File: src/rtl/mont_mul_param_pkg.sv
// Shared types for the Montgomery multiplier: controller states and the accumulator width.
package mont_pkg;

  typedef enum logic [1:0] {
    ST_IDLE = 2'd0,
    ST_RUN  = 2'd1,
    ST_FIN  = 2'd2
  } state_t;

  // Two guard bits keep acc + b + n (< 4n) exact.
  function automatic int acc_width(input int width);
    return width + 2;
  endfunction

endpackage

File: src/rtl/mont_mul_param_if.sv
// Operation request/response bundle between the exponentiation controller and the multiplier.
interface mont_mul_param_if #(
  parameter int WIDTH = 32
);
  logic             start;
  logic [WIDTH-1:0] a;
  logic [WIDTH-1:0] b;
  logic [WIDTH-1:0] n;
  logic             busy;
  logic             done;
  logic             err;
  logic [WIDTH-1:0] z;

  modport master (
    output start, a, b, n,
    input  busy, done, err, z
  );

  modport slave (
    input  start, a, b, n,
    output busy, done, err, z
  );
endinterface

File: src/rtl/mont_mul_param_step.sv
// One radix-2 Montgomery iteration: conditionally add b, make even by adding n, halve.
module mont_step
  import mont_pkg::*;
#(
  parameter int  WIDTH = 32,
  localparam int AW    = acc_width(WIDTH)
) (
  input  logic [AW-1:0]    acc,
  input  logic             bit_in,
  input  logic [WIDTH-1:0] b,
  input  logic [WIDTH-1:0] n,
  output logic [AW-1:0]    acc_next
);

  logic [AW-1:0] t1_s;
  logic [AW-1:0] t2_s;

  // Full-width sums; the halving drops only the forced-zero LSB.
  always_comb begin
    t1_s = acc;
    if (bit_in) begin
      t1_s = acc + {2'b00, b};
    end else begin
      t1_s = acc;
    end
    t2_s = t1_s;
    if (t1_s[0]) begin
      t2_s = t1_s + {2'b00, n};
    end else begin
      t2_s = t1_s;
    end
    acc_next = t2_s >> 1;
  end

endmodule

File: src/rtl/mont_mul_param.sv
// Radix-2 Montgomery multiplier: z = a*b*2^-WIDTH mod n, one iteration per clock,
// start/busy/done handshake and even-modulus flag.
module mont_mul_param
  import mont_pkg::*;
#(
  parameter int WIDTH = 32,
  parameter int CNT_W = $clog2(WIDTH + 1)
) (
  input logic             clk,
  input logic             rstn,
  mont_mul_param_if.slave bus
);

  localparam int AW = acc_width(WIDTH);

  state_t           state_r;
  logic [WIDTH-1:0] a_sh_r;
  logic [WIDTH-1:0] b_r;
  logic [WIDTH-1:0] n_r;
  logic [AW-1:0]    acc_r;
  logic [CNT_W-1:0] i_r;
  logic             busy_r;
  logic             done_r;
  logic             err_r;
  logic [WIDTH-1:0] z_r;

  logic [AW-1:0]    acc_next_s;
  logic [WIDTH-1:0] z_fin_s;
  logic             last_s;

  // a is consumed LSB-first by shifting, so the current bit is always a_sh_r[0].
  mont_step #(
    .WIDTH (WIDTH)
  ) u_step (
    .acc      (acc_r),
    .bit_in   (a_sh_r[0]),
    .b        (b_r),
    .n        (n_r),
    .acc_next (acc_next_s)
  );

  assign last_s = (i_r == CNT_W'(WIDTH - 1));

  // Final reduction; when acc >= n the true difference is < n, so low bits suffice.
  always_comb begin
    if (acc_r >= {2'b00, n_r}) begin
      z_fin_s = acc_r[WIDTH-1:0] - n_r;
    end else begin
      z_fin_s = acc_r[WIDTH-1:0];
    end
  end

  // Controller: accept, iterate WIDTH times, reduce and report.
  always_ff @(posedge clk or negedge rstn) begin
    if (!rstn) begin
      state_r <= ST_IDLE;
      a_sh_r  <= {WIDTH{1'b0}};
      b_r     <= {WIDTH{1'b0}};
      n_r     <= {WIDTH{1'b0}};
      acc_r   <= {AW{1'b0}};
      i_r     <= {CNT_W{1'b0}};
      busy_r  <= 1'b0;
      done_r  <= 1'b0;
      err_r   <= 1'b0;
      z_r     <= {WIDTH{1'b0}};
    end else begin
      case (state_r)
        ST_IDLE: begin
          done_r <= 1'b0;
          if (bus.start) begin
            a_sh_r  <= bus.a;
            b_r     <= bus.b;
            n_r     <= bus.n;
            acc_r   <= {AW{1'b0}};
            i_r     <= {CNT_W{1'b0}};
            err_r   <= 1'b0;
            busy_r  <= 1'b1;
            state_r <= ST_RUN;
          end else begin
            state_r <= ST_IDLE;
          end
        end
        ST_RUN: begin
          acc_r  <= acc_next_s;
          a_sh_r <= a_sh_r >> 1;
          i_r    <= i_r + CNT_W'(1);
          if (last_s) begin
            state_r <= ST_FIN;
          end else begin
            state_r <= ST_RUN;
          end
        end
        ST_FIN: begin
          z_r     <= z_fin_s;
          err_r   <= ~n_r[0];
          done_r  <= 1'b1;
          busy_r  <= 1'b0;
          state_r <= ST_IDLE;
        end
        default: begin
          busy_r  <= 1'b0;
          done_r  <= 1'b0;
          state_r <= ST_IDLE;
        end
      endcase
    end
  end

  assign bus.busy = busy_r;
  assign bus.done = done_r;
  assign bus.err  = err_r;
  assign bus.z    = z_r;

endmodule

File: src/flat_wrapper.sv
// flat-port wrapper written by rule: the top's interface ports become plain ports
module mont_mul_param_flat import mont_pkg::*;
#(
  parameter int WIDTH = 32,
  parameter int CNT_W = $clog2(WIDTH + 1)
)
  (clk, rstn, bus_start, bus_a, bus_b, bus_n, bus_busy, bus_done, bus_err, bus_z);
  mont_mul_param_if #(.WIDTH(WIDTH)) bus_i ();
  input logic clk;
  input logic rstn;
  input wire logic [$bits(bus_i.start)-1:0] bus_start;
  input wire logic [$bits(bus_i.a)-1:0] bus_a;
  input wire logic [$bits(bus_i.b)-1:0] bus_b;
  input wire logic [$bits(bus_i.n)-1:0] bus_n;
  output wire logic [$bits(bus_i.busy)-1:0] bus_busy;
  output wire logic [$bits(bus_i.done)-1:0] bus_done;
  output wire logic [$bits(bus_i.err)-1:0] bus_err;
  output wire logic [$bits(bus_i.z)-1:0] bus_z;
  assign bus_i.start = bus_start;
  assign bus_i.a = bus_a;
  assign bus_i.b = bus_b;
  assign bus_i.n = bus_n;
  assign bus_busy = bus_i.busy;
  assign bus_done = bus_i.done;
  assign bus_err = bus_i.err;
  assign bus_z = bus_i.z;
  mont_mul_param #(.WIDTH(WIDTH), .CNT_W(CNT_W)) u_core (.clk(clk), .rstn(rstn), .bus(bus_i));
endmodule
File: config.mk
export PLATFORM = asap7
export DESIGN_NAME = mont_mul_param_flat
export DESIGN_NICKNAME = d
export VERILOG_FILES = /design/src/rtl/mont_mul_param_pkg.sv /design/src/rtl/mont_mul_param_if.sv /design/src/rtl/mont_mul_param_step.sv /design/src/rtl/mont_mul_param.sv /design/src/flat_wrapper.sv
export SDC_FILE = /design/constraint.sdc
export NUM_CORES = 1
export LEC_CHECK = 0
export BUFFER_PORTS_ARGS = -buffer_cell BUFx2_ASAP7_75t_R
export CAP_MARGIN = 20
export CORE_UTILIZATION = 40
export CORNER = WC
export CTS_BUF_LIST = BUFx4_ASAP7_75t_R
export DETAILED_ROUTE_END_ITERATION = 10
export PLACE_DENSITY_LB_ADDON = 0.2
export SLEW_MARGIN = 10
export SYNTH_ARGS = -nofsm -noshare
export SYNTH_HDL_FRONTEND = slang
export SYNTH_SLANG_ARGS = --single-unit
File: constraint.sdc
# times in ps, capacitances in fF
create_clock -name clk -period 1470 [get_ports clk]
set_input_delay 220.5 -clock clk [delete_from_list [all_inputs] [get_ports clk]]
set_output_delay 220.5 -clock clk [all_outputs]
set_load 5 [all_outputs]
File: asap7_excerpts/config.mk
# Excerpt of asap7/config.mk
# A value set with ?= is a default, which the design's own settings replace.
export DONT_USE_CELLS          = *x1p*_ASAP7* *xp*_ASAP7*
export DONT_USE_CELLS          += SDF* ICG*
export IO_PLACER_H             ?= M4
export IO_PLACER_V             ?= M5
export PLACE_DENSITY ?= 0.60
export MIN_ROUTING_LAYER       ?= M2
export MIN_CLK_ROUTING_LAYER   ?= M4
export MAX_ROUTING_LAYER       ?= M7
File: asap7_excerpts/tech.lef
# Excerpt of asap7/lef/asap7_tech_1x_201209.lef
LAYER M2
  TYPE ROUTING ;
  DIRECTION HORIZONTAL ;
  WIDTH 0.018 ;
  PITCH 0.045 0.036 ;
END M2
LAYER M3
  TYPE ROUTING ;
  DIRECTION VERTICAL ;
  PITCH 0.036 ;
  WIDTH 0.018 ;
END M3
LAYER M4
  TYPE ROUTING ;
  DIRECTION HORIZONTAL ;
  PITCH 0.048 ;
  WIDTH 0.024 ;
END M4
LAYER M5
  TYPE ROUTING ;
  DIRECTION VERTICAL ;
  PITCH 0.048 ;
  WIDTH 0.024 ;
END M5
LAYER M6
  TYPE ROUTING ;
  DIRECTION HORIZONTAL ;
  PITCH 0.064 ;
  WIDTH 0.032 ;
END M6
LAYER M7
  TYPE ROUTING ;
  DIRECTION VERTICAL ;
  PITCH 0.064 ;
  WIDTH 0.032 ;
  TYPE ROUTING ;
  DIRECTION VERTICAL ;
END M7
# Excerpt of asap7/lef/asap7sc7p5t_28_R_1x_220121a.lef
SITE asap7sc7p5t
  CLASS CORE ;
  SIZE 0.054 BY 0.270 ;
END asap7sc7p5t
File: asap7_excerpts/setRC.tcl
# Excerpt of asap7/setRC.tcl
# Resistance in kohm and capacitance in fF, per um of wire. Final timing uses extracted values instead.
set_layer_rc -layer M2 -resistance 4.62311E-02 -capacitance 1.84542E-01
set_layer_rc -layer M3 -resistance 3.63251E-02 -capacitance 1.53955E-01
set_layer_rc -layer M4 -resistance 2.03083E-02 -capacitance 1.89434E-01
set_layer_rc -layer M5 -resistance 1.93005E-02 -capacitance 1.71593E-01
set_layer_rc -layer M6 -resistance 1.18619E-02 -capacitance 1.76146E-01
set_layer_rc -layer M7 -resistance 1.25311E-02 -capacitance 1.47030E-01
set_wire_rc -signal -resistance 3.23151E-02 -capacitance 1.73323E-01
set_wire_rc -clock -resistance 5.13971E-02 -capacitance 1.44549E-01
File: asap7_excerpts/cells.lib
/* Parts of the Liberty data used for synthesis and timing (excerpt, values as in the source).
   Cells: for some kinds of gate, the type with the most total area after synthesis of the first
   run. It also covers part of the worst setup path after synthesis of the first run. Delay tables
   are given for some arcs of that path. Where several tables fit an arc's edges, the slowest sets
   its delay; tables that set no delay on this path are left out. All files have the units and
   conditions of the first. Everything else is left out. */
/* asap7/lib/NLDM/asap7sc7p5t_AO_RVT_SS_nldm_211120.lib.gz */
library (asap7sc7p5t_AO_RVT_SS_nldm_211120) {
  delay_model : table_lookup;
  capacitive_load_unit (1,ff);
  leakage_power_unit : "1pW";
  time_unit : "1ps";
  voltage_unit : "1V";
  nom_temperature : 100;
  nom_voltage : 0.63;
  operating_conditions (PVT_0P63V_100C) {
    process : 1;
    temperature : 100;
    voltage : 0.63;
  }
  cell (AO21x1_ASAP7_75t_R) {
    area : 0.08748;
    leakage_power () {
      value : 1595.57;
    }
    pin (Y) {
      direction : output;
      function : "(A1 * A2) + (B)";
      max_capacitance : 46.08;
    }
    pin (A1) {
      direction : input;
      capacitance : 0.514506;
    }
    pin (A2) {
      direction : input;
      capacitance : 0.528252;
    }
    pin (B) {
      direction : input;
      capacitance : 0.529141;
    }
  }
}
/* asap7/lib/NLDM/asap7sc7p5t_INVBUF_RVT_SS_nldm_220122.lib.gz */
library (asap7sc7p5t_INVBUF_RVT_SS_nldm_211120) {
  lu_table_template (delay_template_7x7_x1) {
    variable_1 : input_net_transition;
    variable_2 : total_output_net_capacitance;
  }
  cell (BUFx2_ASAP7_75t_R) {
    area : 0.0729;
    pin (Y) {
      direction : output;
      function : "A";
      max_capacitance : 92.16;
      timing () {
        related_pin : "A";
        timing_sense : positive_unate;
        timing_type : combinational;
        cell_rise (delay_template_7x7_x1) {
          index_1 ("5, 10, 20, 40, 80, 160, 320");
          index_2 ("1.44, 2.88, 5.76, 11.52, 23.04, 46.08, 92.16");
          values ( \
            "24.4071, 29.7048, 39.3654, 58.0474, 95.0163, 168.819, 316.285", \
            "26.3042, 31.6256, 41.1868, 59.9505, 96.839, 170.67, 318.201", \
            "29.897, 35.1704, 44.8399, 63.53, 100.531, 174.337, 321.807", \
            "36.702, 41.9959, 51.6744, 70.2806, 107.291, 181.112, 328.579", \
            "46.8935, 52.3365, 62.1418, 80.8792, 117.768, 191.583, 339.081", \
            "60.9308, 66.7068, 76.5867, 95.437, 132.318, 205.994, 353.48", \
            "79.8397, 86.3696, 96.8407, 115.442, 152.355, 226.391, 373.977" \
          );
        }
      }
    }
    pin (A) {
      direction : input;
      capacitance : 0.5065;
    }
  }
}
/* asap7/lib/NLDM/asap7sc7p5t_SEQ_RVT_SS_nldm_220123.lib */
library (asap7sc7p5t_SEQ_RVT_SS_nldm_220123) {
  cell (DFFASRHQNx1_ASAP7_75t_R) {
    area : 0.37908;
    leakage_power () {
      value : 4004.39;
    }
    pin (QN) {
      direction : output;
      function : "IQN";
      max_capacitance : 46.08;
    }
    pin (CLK) {
      direction : input;
      capacitance : 0.433982;
    }
    pin (D) {
      direction : input;
      capacitance : 0.527811;
    }
    pin (RESETN) {
      direction : input;
      capacitance : 0.704025;
    }
    pin (SETN) {
      direction : input;
      capacitance : 1.02641;
    }
    ff (IQN,IQNN) {
      clear : "!SETN";
      clocked_on : "CLK";
      next_state : "!D";
      preset : "!RESETN";
    }
  }
}
/* asap7/lib/NLDM/asap7sc7p5t_SIMPLE_RVT_SS_nldm_211120.lib.gz */
library (asap7sc7p5t_SIMPLE_RVT_SS_nldm_211120) {
  lu_table_template (delay_template_7x7_x1) {
    variable_1 : input_net_transition;
    variable_2 : total_output_net_capacitance;
  }
  cell (AND2x2_ASAP7_75t_R) {
    area : 0.08748;
    leakage_power () {
      value : 2258.46;
    }
    pin (Y) {
      direction : output;
      function : "(A * B)";
      max_capacitance : 92.16;
    }
    pin (A) {
      direction : input;
      capacitance : 0.447496;
    }
    pin (B) {
      direction : input;
      capacitance : 0.490388;
    }
  }
  cell (FAx1_ASAP7_75t_R) {
    area : 0.20412;
    pin (CON) {
      direction : output;
      function : "(!A * !B) + (!A * !CI) + (!B * !CI)";
      max_capacitance : 46.08;
      timing () {
        related_pin : "CI";
        timing_sense : negative_unate;
        timing_type : combinational;
        when : "(!A * B)";
        cell_rise (delay_template_7x7_x1) {
          index_1 ("5, 10, 20, 40, 80, 160, 320");
          index_2 ("0.72, 1.44, 2.88, 5.76, 11.52, 23.04, 46.08");
          values ( \
            "27.9516, 37.3704, 55.892, 92.704, 166.124, 312.832, 606.115", \
            "29.31, 38.8267, 57.3897, 94.336, 167.778, 314.371, 607.774", \
            "32.0129, 41.5366, 60.1928, 97.097, 170.549, 317.345, 610.632", \
            "38.159, 47.5405, 66.3862, 103.154, 176.615, 323.43, 616.578", \
            "48.9991, 60.1423, 78.7871, 115.905, 189.378, 335.944, 628.896", \
            "62.8874, 77.562, 102.234, 142.413, 215.432, 362.049, 653.64", \
            "81.2644, 100.136, 133.055, 185.991, 268.186, 413.807, 706.208" \
          );
        }
      }
    }
    pin (SN) {
      direction : output;
      function : "(A * B * !CI) + (A * !B * CI) + (!A * B * CI) + (!A * !B * !CI)";
      max_capacitance : 46.08;
    }
    pin (A) {
      direction : input;
      capacitance : 1.68142;
    }
    pin (B) {
      direction : input;
      capacitance : 1.83977;
    }
    pin (CI) {
      direction : input;
      capacitance : 1.3961;
    }
  }
  cell (NAND2x1_ASAP7_75t_R) {
    area : 0.08748;
    leakage_power () {
      value : 1019.9;
    }
    pin (Y) {
      direction : output;
      function : "(!A) + (!B)";
      max_capacitance : 46.08;
    }
    pin (A) {
      direction : input;
      capacitance : 0.924899;
    }
    pin (B) {
      direction : input;
      capacitance : 0.924444;
    }
  }
  cell (OR3x1_ASAP7_75t_R) {
    area : 0.08748;
    pin (Y) {
      direction : output;
      function : "(A) + (B) + (C)";
      max_capacitance : 46.08;
      timing () {
        related_pin : "A";
        timing_sense : positive_unate;
        timing_type : combinational;
        cell_rise (delay_template_7x7_x1) {
          index_1 ("5, 10, 20, 40, 80, 160, 320");
          index_2 ("0.72, 1.44, 2.88, 5.76, 11.52, 23.04, 46.08");
          values ( \
            "19.2508, 24.1277, 33.4729, 51.9733, 88.7676, 162.32, 309.397", \
            "20.996, 25.8969, 35.2861, 53.7709, 90.582, 164.125, 311.192", \
            "24.4764, 29.3513, 38.6338, 57.1479, 93.9769, 167.518, 314.589", \
            "29.8602, 34.7739, 44.2274, 62.7723, 99.6396, 173.184, 320.258", \
            "37.109, 42.1131, 51.5927, 70.1864, 107.098, 180.652, 327.74", \
            "46.7594, 51.9287, 61.4441, 80.0881, 117.126, 190.811, 337.932", \
            "58.7727, 64.4175, 74.1775, 92.8254, 129.798, 203.563, 350.795" \
          );
        }
      }
    }
    pin (A) {
      direction : input;
      capacitance : 0.549179;
    }
    pin (B) {
      direction : input;
      capacitance : 0.510903;
    }
    pin (C) {
      direction : input;
      capacitance : 0.511424;
    }
  }
  cell (XNOR2x2_ASAP7_75t_R) {
    area : 0.16038;
    leakage_power () {
      value : 3279.96;
    }
    pin (Y) {
      direction : output;
      function : "(A * B) + (!A * !B)";
      max_capacitance : 92.16;
    }
    pin (A) {
      direction : input;
      capacitance : 0.902191;
    }
    pin (B) {
      direction : input;
      capacitance : 0.858791;
    }
  }
}
# == Word level (Yosys, flattened, before mapping) ==
# Cells that the tools add are included.
# W data, S select, Z words.
# classes
n_eq_ne,4
bitwise_logic,2
reduce_logical,7
n_addsub,4
mux,17
n_lt_le_gt_ge,1
# op_table
operator,n
$mux W34,3
$add A34 B32 Y34,2
$pmux W34 S2,1
$mux W32,2
$pmux W32 S2,1
$ge A34 B32 Y1,1
$sub A32 B32 Y32,1
$pmux W6 S2,1
$reduce_and A2 Y1,4
$add A6 B1 Y6 const B,1
$eq A6 B5 Y1 const B,1
$mux W6,1
$pmux W1 S2,3
$pmux W2 S2,1
$reduce_bool A2 Y1,2
$mux W1,3
$eq A2 B1 Y1 const B,1
$eq A2 B2 Y1 const B,1
$logic_not A2 Y1,1
$mux W2,1
$ne A2 B2 Y1 const B,1
$not A1 Y1,2
# word_totals
out_inout_bits,35
reg_bits,173

# == Longest topological paths before layout ==
# Gate-level depths: netlist of the first run.
# logic_depth
depth_word,5
mapped_depth,27

# == Hierarchy ==
# A second synthesis of the first run with hierarchy kept.
# hier_totals
cells_unflattened,2162
hier_area_um2,271.771
# by_module_without_submodules
module,n_inst,cells_per_inst,area_per_inst_um2
mont_mul_param,1,1197,166.562
mont_step,1,965,105.209

# == Worst setup path after synthesis of the first run ==
# No wires, ideal clock.
# synth_path
kind,register to register
start,register u_core.a_sh_r[0]
end,register u_core.acc_r[30]
slack_ps,90.1
period_less_slack_ps,1379.9
stages_incl_launch_ff,27
t_required_ps,1436.0
path_buffers,7
arrival_time_ps,1345.8
cell_sequence,DFFASRHQNx1 BUFx2 BUFx2 BUFx2 BUFx2 OR2x2 XOR2x2 BUFx2 BUFx2 BUFx2 NAND2x1 FAx1 FAx1 OR2x2 AND4x1 OA21x2 OR3x1 MAJx2 AO21x1 OA31x2 OR5x1 AO211x2 NAND2x1 AO21x1 AND5x1 OA211x2 OR3x1
# synth_via
elab_chain_cells,4
# synth_rtl
element,line_no,text
"start, declared",mont_mul_param.sv:17,logic [WIDTH-1:0] a_sh_r;
"start signal, assigned",mont_mul_param.sv:57,a_sh_r <= {WIDTH{1'b0}};
"start signal, assigned",mont_mul_param.sv:71,a_sh_r <= bus.a;
"start signal, assigned",mont_mul_param.sv:85,a_sh_r <= a_sh_r >> 1;
$mux W34 *,mont_mul_param_step.sv:21,if (bit_in) begin
$add A34 B32 Y34,mont_mul_param_step.sv:28,"t2_s = t1_s + {2'b00, n};"
$mux W34 *,mont_mul_param_step.sv:27,if (t1_s[0]) begin
$pmux W34 S2 *,mont_mul_param.sv:67,case (state_r)
"end signal, assigned",mont_mul_param.sv:60,acc_r <= {AW{1'b0}};
"end signal, assigned",mont_mul_param.sv:74,acc_r <= {AW{1'b0}};
"end signal, assigned",mont_mul_param.sv:84,acc_r <= acc_next_s;
"end, declared",mont_mul_param.sv:20,logic [AW-1:0] acc_r;
# Every way passes the cells marked *; elsewhere a longest branch is shown, timed or not.
# A chain may end at the register's enable or synchronous reset.

# == Worst setup path in the final report of the first run ==
# layout_path
start,register u_core.b_r[0]
end,register u_core.acc_r[30]
# layout_via
elab_chain_cells,5
# layout_rtl
element,line_no,text
"start, declared",mont_mul_param.sv:18,logic [WIDTH-1:0] b_r;
"start signal, assigned",mont_mul_param.sv:58,b_r <= {WIDTH{1'b0}};
"start signal, assigned",mont_mul_param.sv:72,b_r <= bus.b;
$add A34 B32 Y34 *,mont_mul_param_step.sv:22,"t1_s = acc + {2'b00, b};"
$mux W34 *,mont_mul_param_step.sv:21,
$add A34 B32 Y34,mont_mul_param_step.sv:28,
$mux W34 *,mont_mul_param_step.sv:27,
$pmux W34 S2 *,mont_mul_param.sv:67,
# Marks and branches as above.

# == The excerpt's cells in the synthesized netlist of the first run ==
# synth_cell_usage
lib_cell,n,area_um2
DFFASRHQNx1,172,65.202
XNOR2x2,154,24.699
AND2x2,210,18.371
AO21x1,183,16.009
NAND2x1,120,10.498
BUFx2,136,9.914
OR3x1,55,4.811
FAx1,7,1.429
other types (37),895,99.290
total,1932,250.222

# == Cell delays on the worst setup path before layout of the first run ==
# No wires, ideal clock.
# synth_launch
kind,register to register
launch_clk_at_ps,0.0
# synth_arcs
lib_cell,arc,edge_in_out,input_slew_ps,fanout,load_fF,arc_delay_ps
DFFASRHQNx1,CLK to QN,rise to fall,0.0,6,3.55,106.8
BUFx2,A to Y,fall to fall,66.4,10,5.08,58.3
BUFx2,A to Y,fall to fall,33.7,10,5.97,50.8
BUFx2,A to Y,fall to fall,36.7,10,6.11,52.2
BUFx2,A to Y,fall to fall,37.4,10,7.29,55.4
OR2x2,A to Y,fall to fall,43.0,2,1.67,45.7
XOR2x2,B to Y,fall to rise,20.3,4,2.38,57.3
BUFx2,A to Y,rise to rise,26.3,10,5.38,45.7
BUFx2,A to Y,rise to rise,43.8,10,5.31,51.1
BUFx2,A to Y,rise to rise,43.5,10,6.80,55.9
NAND2x1,B to Y,rise to fall,53.8,1,1.40,24.7
FAx1,CI to CON,fall to rise,27.7,1,1.39,43.2
[3 not listed],--,--,--,--,--,--
OA21x2,A2 to Y,fall to fall,12.1,1,0.51,34.7
OR3x1,B to Y,fall to fall,13.3,1,0.88,45.4
MAJx2,C to Y,fall to fall,20.5,2,1.28,45.1
AO21x1,A1 to Y,fall to fall,20.0,2,1.77,40.4
OA31x2,A3 to Y,fall to fall,25.3,3,1.76,42.7
OR5x1,E to Y,fall to fall,22.1,2,1.74,83.4
AO211x2,A1 to Y,fall to fall,37.2,2,1.40,42.3
NAND2x1,A to Y,fall to rise,16.6,5,3.19,35.3
AO21x1,A1 to Y,rise to rise,56.9,3,2.07,44.8
AND5x1,E to Y,rise to rise,36.5,2,1.69,70.8
OA211x2,A1 to Y,rise to rise,38.7,1,0.55,44.1
OR3x1,A to Y,rise to rise,16.5,1,0.53,22.0
# synth_capture
arrival_time_ps,1345.8
t_required_ps,1436.0
slack_ps,90.1

==> metrics.md, run 1 <==
| Metric | Value |
|---|---|
| Worst slew pin tran | `252 ps` |
| Core area | `roughly 620 µm²` |
| Cts hold-fix bufs | `0` |
| Pre-Repair DR Iteration Count | `6` |
| Most frequent cells in the layout | `AND2x2, AO21x1, DFFASRHQNx1, TIEHIx1, XNOR2x2` |
| # rows | `92` |
| Non-filler instance count after layout | `2321` |
| CTS tree | `built` |
| Slew Viols, Final | `0` |
| Fill count | `3187` |
| Run status | `completed` |
| Worst-skew pair later-pin latency | `135 ps` |
| Fin nets | `2230` |
| Max Used Layer | `M7` |
| DP Worst Slack | `about 270 ps` |
| Most common cell after layout, fill and taps aside | `AND2x2` |
| GP Congestion | `around 0.60` |
| GRT overflow | `0` |
| Synthesized flop and latch total | `172` |
| CTS Buf Count | `17` |
| Rel. slew slack | `0.211` |
| Multi-input gate area in the final layout | `168 µm²` |
| Clock tree sinks | `172` |
| WL/cell | `roughly 2.7 µm` |
| M4 routed WL | `~520 µm` |
| Routed Antenna Nets | `0` |
| Setup TNS | `0 ps` |
| # DRC | `0` |
| Worst EP required | `1571 ps` |
| Post-CTS resize count | `0` |
| Endpoint class of the critical path | `flop` |
| Clock Skew | `14.1 ps` |
| Tcrit/Tclk final | `0.829` |
| Post-CTS Setup Repair Bufs | `0` |
| WL final | `6350 µm` |
| Initial core utilization | `0.404` |
| Largest net degree at the start of global routing | `74` |
| Max Cap Viol | `0` |
| Compound-gate portion of the synthesized area | `0.260` |
| H-tree Lvls | `4` |
| F_max | `821 MHz` |
| Height of the die | `27.0 µm` |
| CTS Buffer Depth | `2` |
| Die area | `730 µm²` |
| Tmin final | `around 1200 ps` |
| Share of cells above drive strength 1 | `0.414` |
| Cells after synthesis | `1932` |
| Final worst setup slack | `251 ps` |
| Vias | `between 15000 and 20000` |
| Simple-gate area share of the yosys netlist | `0.245` |
| Adder-cell area share of the yosys netlist | `0.0356` |
| Post-detail-place hpwl | `4850 µm` |
| I/O Buffers | `133` |
| P&R area growth vs syn | `7.09%` |
| CTS clk-pin slew, worst paths | `52 ps` |
| Critical Path Start Type | `flop` |
| Mean Syn Cell Area | `0.130 µm²` |
| Register area | `between 60 and 70 µm²` |
| Cells after DPL | `2289` |
| GRT Total Usage | `0.104` |
| Die X | `27.0 µm` |
| Final hold violations | `0` |
| Main combinational cell family by area after synthesis | `compound AO/OA/AOI/OAI gates` |
| Via/cell ratio | `8.06` |
| XOR/XNOR Fraction of Synth Area | `0.129` |
| Maximum fanout along the worst path | `31` |
| CTS Root Buffer Type | `BUFx4` |
| HP Class | `flop to flop` |
| Crit path kind | `flop to flop` |
| Final setup vio count | `0` |
| Antenna fix cells | `0` |
| Top_reg_cell synth | `DFFASRHQNx1` |
| RSZ-0062 raised after global routing | `no` |
| YS warnings | `1` |
| Distinct cell type count after synthesis | `45` |
| Ys async rst share | `1.00` |
| Vias in the first global route | `roughly 17000` |
| I/O pin count | `between 100 and 150` |
| Mapped cell area | `between 200 and 300 µm²` |
| Iter 0 DRT Violations | `541` |
| Seq/Total Area, Yosys | `0.261` |
| Crit path arrival time | `between 1000 and 1500 ps` |
| First-pass GRT wire length | `~9600 µm` |
| WL M2 | `2550 µm` |
| M3 wire length | `3100 µm` |
## per-layer routing
metal	track usage	up-vias
M1	-	6913
M2	0.250	10600
M3	0.211	1040
M4	0.0240	151
M5	0.0239	2
M6	0	2
M7	0	-
## final timing paths
| path | start | endpoint | slack (ps) | depth (start not counted) |
|---|---|---|---|---|
| min in group asynchronous | rstn | u_core.bus.z[19] | 90 | 1 |
| setup reg to reg | u_core.b_r[0] | u_core.acc_r[30] | 251 | 19 |
| setup / recovery | u_core.b_r[0] | u_core.acc_r[30] | 251 | 19 |
| hold reg to reg | u_core.a_sh_r[17] | u_core.a_sh_r[17] | 81 | 1 |
| hold / removal | u_core.a_sh_r[17] | u_core.a_sh_r[17] | 81 | 1 |
| max in group asynchronous | rstn | u_core.b_r[5] | 1047 | 3 |
## Yosys cell counts, types with 2 or more instances
cell,n,area [µm²]
AND2x2,210,18.4
AO21x1,183,16.0
DFFASRHQNx1,172,65.2
XNOR2x2,154,24.7
INVx1,141,6.17
BUFx2,136,9.91
NAND2x1,120,10.5
OA211x2,81,9.45
NOR2x1,67,5.86
AND3x1,65,5.69
MAJx2,57,7.48
AOI21x1,56,6.53
OR3x1,55,4.81
XOR2x2,47,7.54
OA21x2,45,4.59
OR2x2,44,3.85
AO32x1,33,3.85
AND4x1,32,3.27
OAI21x1,31,3.62
OR4x1,28,2.86
AO211x2,22,5.13
AO221x1,21,3.06
NAND3x1,13,2.08
NOR3x1,13,2.08
OA22x2,12,1.75
AO31x2,11,2.57
AOI211x1,11,1.92
OAI22x1,11,1.60
OA31x2,10,2.19
BUFx3,8,0.700
FAx1,7,1.43
AND5x1,6,0.700
AO22x1,6,0.787
AOI221x1,6,1.22
OR5x1,4,0.467
BUFx6f,3,0.437
AOI22x1,2,0.292
OA222x2,2,0.350
## critical path, cell delays in order (launching register included)
cell	delay (ps)
DFFASRHQNx1	130
OR2x2	56
XOR2x2	139
NAND2x1	43
FAx1	55
FAx1	66
OR2x2	61
AND4x1	31
OA21x2	36
OR3x1	46
MAJx2	46
AO21x1	45
OA31x2	48
OR5x1	93
AO211x2	45
NAND2x1	45
AO21x1	54
AND5x1	73
OA211x2	45
OR3x1	23
## logic make-up after synthesis
family | count (synthesis)
buf+inv | 289
fa+ha+maj | 64
other cells | 1
flops | 172
simple gates | 661
xor+xnor | 201
compound gates | 544
## state kept, by name (all words and copies together) (netlist names)
register,count
u_core.bus.z,32
u_core.acc_r,33
u_core.i_r,6
u_core.a_sh_r,32
u_core.n_r,32
u_core.state_r,2
u_core.b_r,32
u_core.bus.busy,1
u_core.bus.err,1
u_core.bus.done,1
## through the flow
stage               utilization  area [µm²]  hold WS [ps]
floorplan                     -         258          79.1
global placement          0.425         263          81.5
detailed placement        0.425         263          82.4
CTS                       0.432         268          81.6
global route              0.432         268          72.6
finish                    0.432         268          80.8
## layout make-up
| class | instances | share of cell area |
|---|---|---|
| Timing Repair Buffer | 150 | 0.0418 |
| Tie cell | 172 | 0.0281 |
| Clock buffer | 18 | 0.00686 |
| Inverter | 141 | 0.0231 |
| Tap cell | 184 | 0.0200 |
| Sequential cell | 172 | 0.243 |
| Multi-Input combinational cell | 1470 | 0.626 |
| Clock inverter | 14 | 0.0111 |
Power of run 1 is not shown: default switching activity piles up to over one toggle a cycle in this logic, so the estimate is an artifact.
==> run 2, diff against run 1 <==
==> constraint.sdc (replaced) <==
# times in ps, capacitances in fF
create_clock -name clk -period 1080 [get_ports clk]
set_input_delay 162 -clock clk [delete_from_list [all_inputs] [get_ports clk]]
set_output_delay 162 -clock clk [all_outputs]
set_load 5 [all_outputs]
==> run 2 against run 1 <==
First-iteration DRC count down 7.2%. Global-route usage up 0.21 points. Clock skew fell by 2.8 ps. Routed wire length increased by 3.3%. Worst hold slack lost 42 ps. Count of clock-buffer cells in the layout down 1. Die area stayed put. Critical path depth unchanged. Sequential cell count unchanged.
==> metrics.md, run 2 (synthesis gave the netlist of run 1 again) <==
| Metric | Value |
|---|---|
| Reg2reg setup slack | `28 ps (was 251 ps)` |
| Most used cell, CP | `FAx1` |
| CTS Root Buffer Type | `BUFx4 (unchanged)` |
| Share of cells above drive strength 1 | `0.425 (was 0.414)` |
| Final hold violations | `0 (unchanged)` |
| WL final | `6560 µm (was 6350 µm)` |
| Tmin final | `1052 ps (was 1219 ps)` |
| CP max stage cell | `DFFASRHQNx1 (was XOR2x2)` |
| GP Congestion | `0.604 (was 0.601)` |
| Bufs and invs on worst path | `0 (unchanged)` |
| # DRC | `0 (unchanged)` |
| Die X | `27.0 µm (unchanged)` |
| Rel. slew slack | `0.242 (was 0.211)` |
| P&R area growth vs syn | `8.56% (was 7.09%)` |
| Endpoint class of the critical path | `flop (unchanged)` |
| CTS Buf Count | `17 (unchanged)` |
| Worst EP required | `1184 ps (was 1571 ps)` |
| Vias in the first global route | `17100 (was 16900)` |
| WL/cell | `2.79 µm (was 2.74 µm)` |
| Worst slew pin tran | `243 ps (was 252 ps)` |
| Via/cell ratio | `8.10 (was 8.06)` |
| Max Cap Viol | `0 (unchanged)` |
| Antenna fix cells | `0 (unchanged)` |
| CTS tree | `built (unchanged)` |
| First-pass GRT wire length | `9670 µm (was 9560 µm)` |
| Most frequent cells in the layout | `AND2x2, AO21x1, DFFASRHQNx1, TIEHIx1, BUFx2 (was AND2x2, AO21x1, DFFASRHQNx1, TIEHIx1, XNOR2x2)` |
| Maximum fanout along the worst path | `5 (was 31)` |
| Core area | `620 µm² (unchanged)` |
| Biggest register | `u_core.acc_r (unchanged)` |
| Die area | `730 µm² (unchanged)` |
| Crit path arrival time | `1156 ps (was 1320 ps)` |
| Fin nets | `2263 (was 2230)` |
| Iter 0 DRT Violations | `502 (was 541)` |
| GRT overflow | `0 (unchanged)` |
| Most common cell after layout, fill and taps aside | `AND2x2 (unchanged)` |
| Run status | `completed (unchanged)` |
| CP peak stage delay | `120 ps (was 139 ps)` |
| Slew Viols, Final | `0 (unchanged)` |
| H-tree Lvls | `4 (unchanged)` |
| Critical Path Start Type | `flop (unchanged)` |
| Setup TNS | `0 ps (unchanged)` |
| Tcrit/Tclk final | `0.974 (was 0.829)` |
| M3 wire length | `3280 µm (was 3100 µm)` |
| Post-detail-place hpwl | `5030 µm (was 4850 µm)` |
| Max reg flops | `33 (unchanged)` |
| Worst-skew pair later-pin latency | `133 ps (was 135 ps)` |
| Crit path kind | `flop to flop (unchanged)` |
| GRT Total Usage | `0.107 (was 0.104)` |
| Worst setup path start | `u_core.b_r[0] (unchanged)` |
| I/O Buffers | `133 (unchanged)` |
| CTS Buffer Depth | `2 (unchanged)` |
| Final setup vio count | `0 (unchanged)` |
| Post-route cell area | `272 µm² (was 268 µm²)` |
| Pre-Repair DR Iteration Count | `4 (was 6)` |
| WL M2 | `2560 µm (was 2550 µm)` |
| I/O pin count | `134 (unchanged)` |
| Clock tree sinks | `172 (unchanged)` |
| Largest net degree at the start of global routing | `70 (was 74)` |
| Delay-heaviest family, CP | `simple AND/OR/NAND/NOR gates (unchanged)` |
| M4 routed WL | `551 µm (was 516 µm)` |
| Initial core utilization | `0.404 (unchanged)` |
| CTS clk-pin slew, worst paths | `52 ps (about the same)` |
| Routed Antenna Nets | `0 (unchanged)` |
| Cts hold-fix bufs | `0 (unchanged)` |
| Clock Skew | `11.3 ps (was 14.1 ps)` |
| Reg-to-reg critical path startpoint | `u_core.b_r[0] (unchanged)` |
| F_max | `950 MHz (was 821 MHz)` |
| # rows | `92 (unchanged)` |
| Worst-path cell chain | `NOR2x1 -> FAx1 -> AO21x1 -> FAx1 -> FAx1 -> OR2x2 -> AND4x1 -> OA21x2 -> OR3x1 -> MAJx2 -> AO21x1 -> OA31x2 -> OR5x1 -> AO211x2 -> NAND2x2 -> AO21x2 -> AND5x2 -> OA211x2 -> OR3x1 (was OR2x2 -> XOR2x2 -> NAND2x1 -> FAx1 -> FAx1 -> OR2x2 -> AND4x1 -> OA21x2 -> OR3x1 -> MAJx2 -> AO21x1 -> OA31x2 -> OR5x1 -> AO211x2 -> NAND2x1 -> AO21x1 -> AND5x1 -> OA211x2 -> OR3x1)` |
| Height of the die | `27.0 µm (unchanged)` |
| Dpl cell area | `266 µm² (was 263 µm²)` |
| Vias | `19100 (was 18700)` |
| HP Class | `input pin to async pin (was flop to flop)` |
| Max Used Layer | `M5 (was M7)` |
run 2: cell types whose count changed in the layout (fill, tap and decap cells not counted), moves of 3 or more:
cell / before / now
BUFx2: 144 / 171
BUFx3: 2 / 10
BUFx5: 3 / 0
CKINVDCx5p33: 3 / 0
CKINVDCx6p67: 2 / 5
INVx8: 4 / 1
run 2: metrics by stage:
stage / cells / utilization / hold WS [ps] / setup WS [ps]
CTS: 2351 / 0.438 / 32.6 / 8.39
floorplan: 2103 / - / 79.1 / -135
global route: 2354 / 0.438 / 24.0 / -0.712
global placement: 2319 / 0.429 / 81.5 / 26.8
finish: 2354 / 0.438 / 38.6 / 27.9
detailed placement: 2319 / 0.429 / 82.5 / 19.9
run 2: final timing paths:
path	endpoint	cells after the start
worst max-delay path	u_core.acc_r[30]	19
worst min-delay path	u_core.bus.z[19]	1
worst max register to register	u_core.acc_r[30]	19
worst min register to register	u_core.a_sh_r[10]	1
max in group asynchronous	u_core.acc_r[3]	2
min in group clk	u_core.b_r[21]	2
run 2: what timing repair did:
| item | CTS | global route |
|---|---|---|
| resized for setup | 0 | 2 |
| endpoints found under the setup margin | 0 | 2 |
| setup buffers | 0 | 3 |
| endpoints found under the hold margin | 0 | 0 |
run 2: cell type report:
class / count / area (µm²)
Fill cell: 3242 / 348
Multi-Input combinational cell: 1470 / 168
Sequential cell: 172 / 65.2
Timing Repair Buffer: 183 / 13.7
Tie cell: 172 / 7.52
Inverter: 141 / 6.18
Tap cell: 184 / 5.37
Clock inverter: 15 / 3.92
Clock buffer: 17 / 1.74
run 2: metal layers:
metal,vias up,track usage
M4,159,0.0255
M2,10900,0.249
M6,0,0
M3,1065,0.219
M1,6978,-
M7,-,0
M5,0,0.0245
Power of run 2 is left out for the same reason.
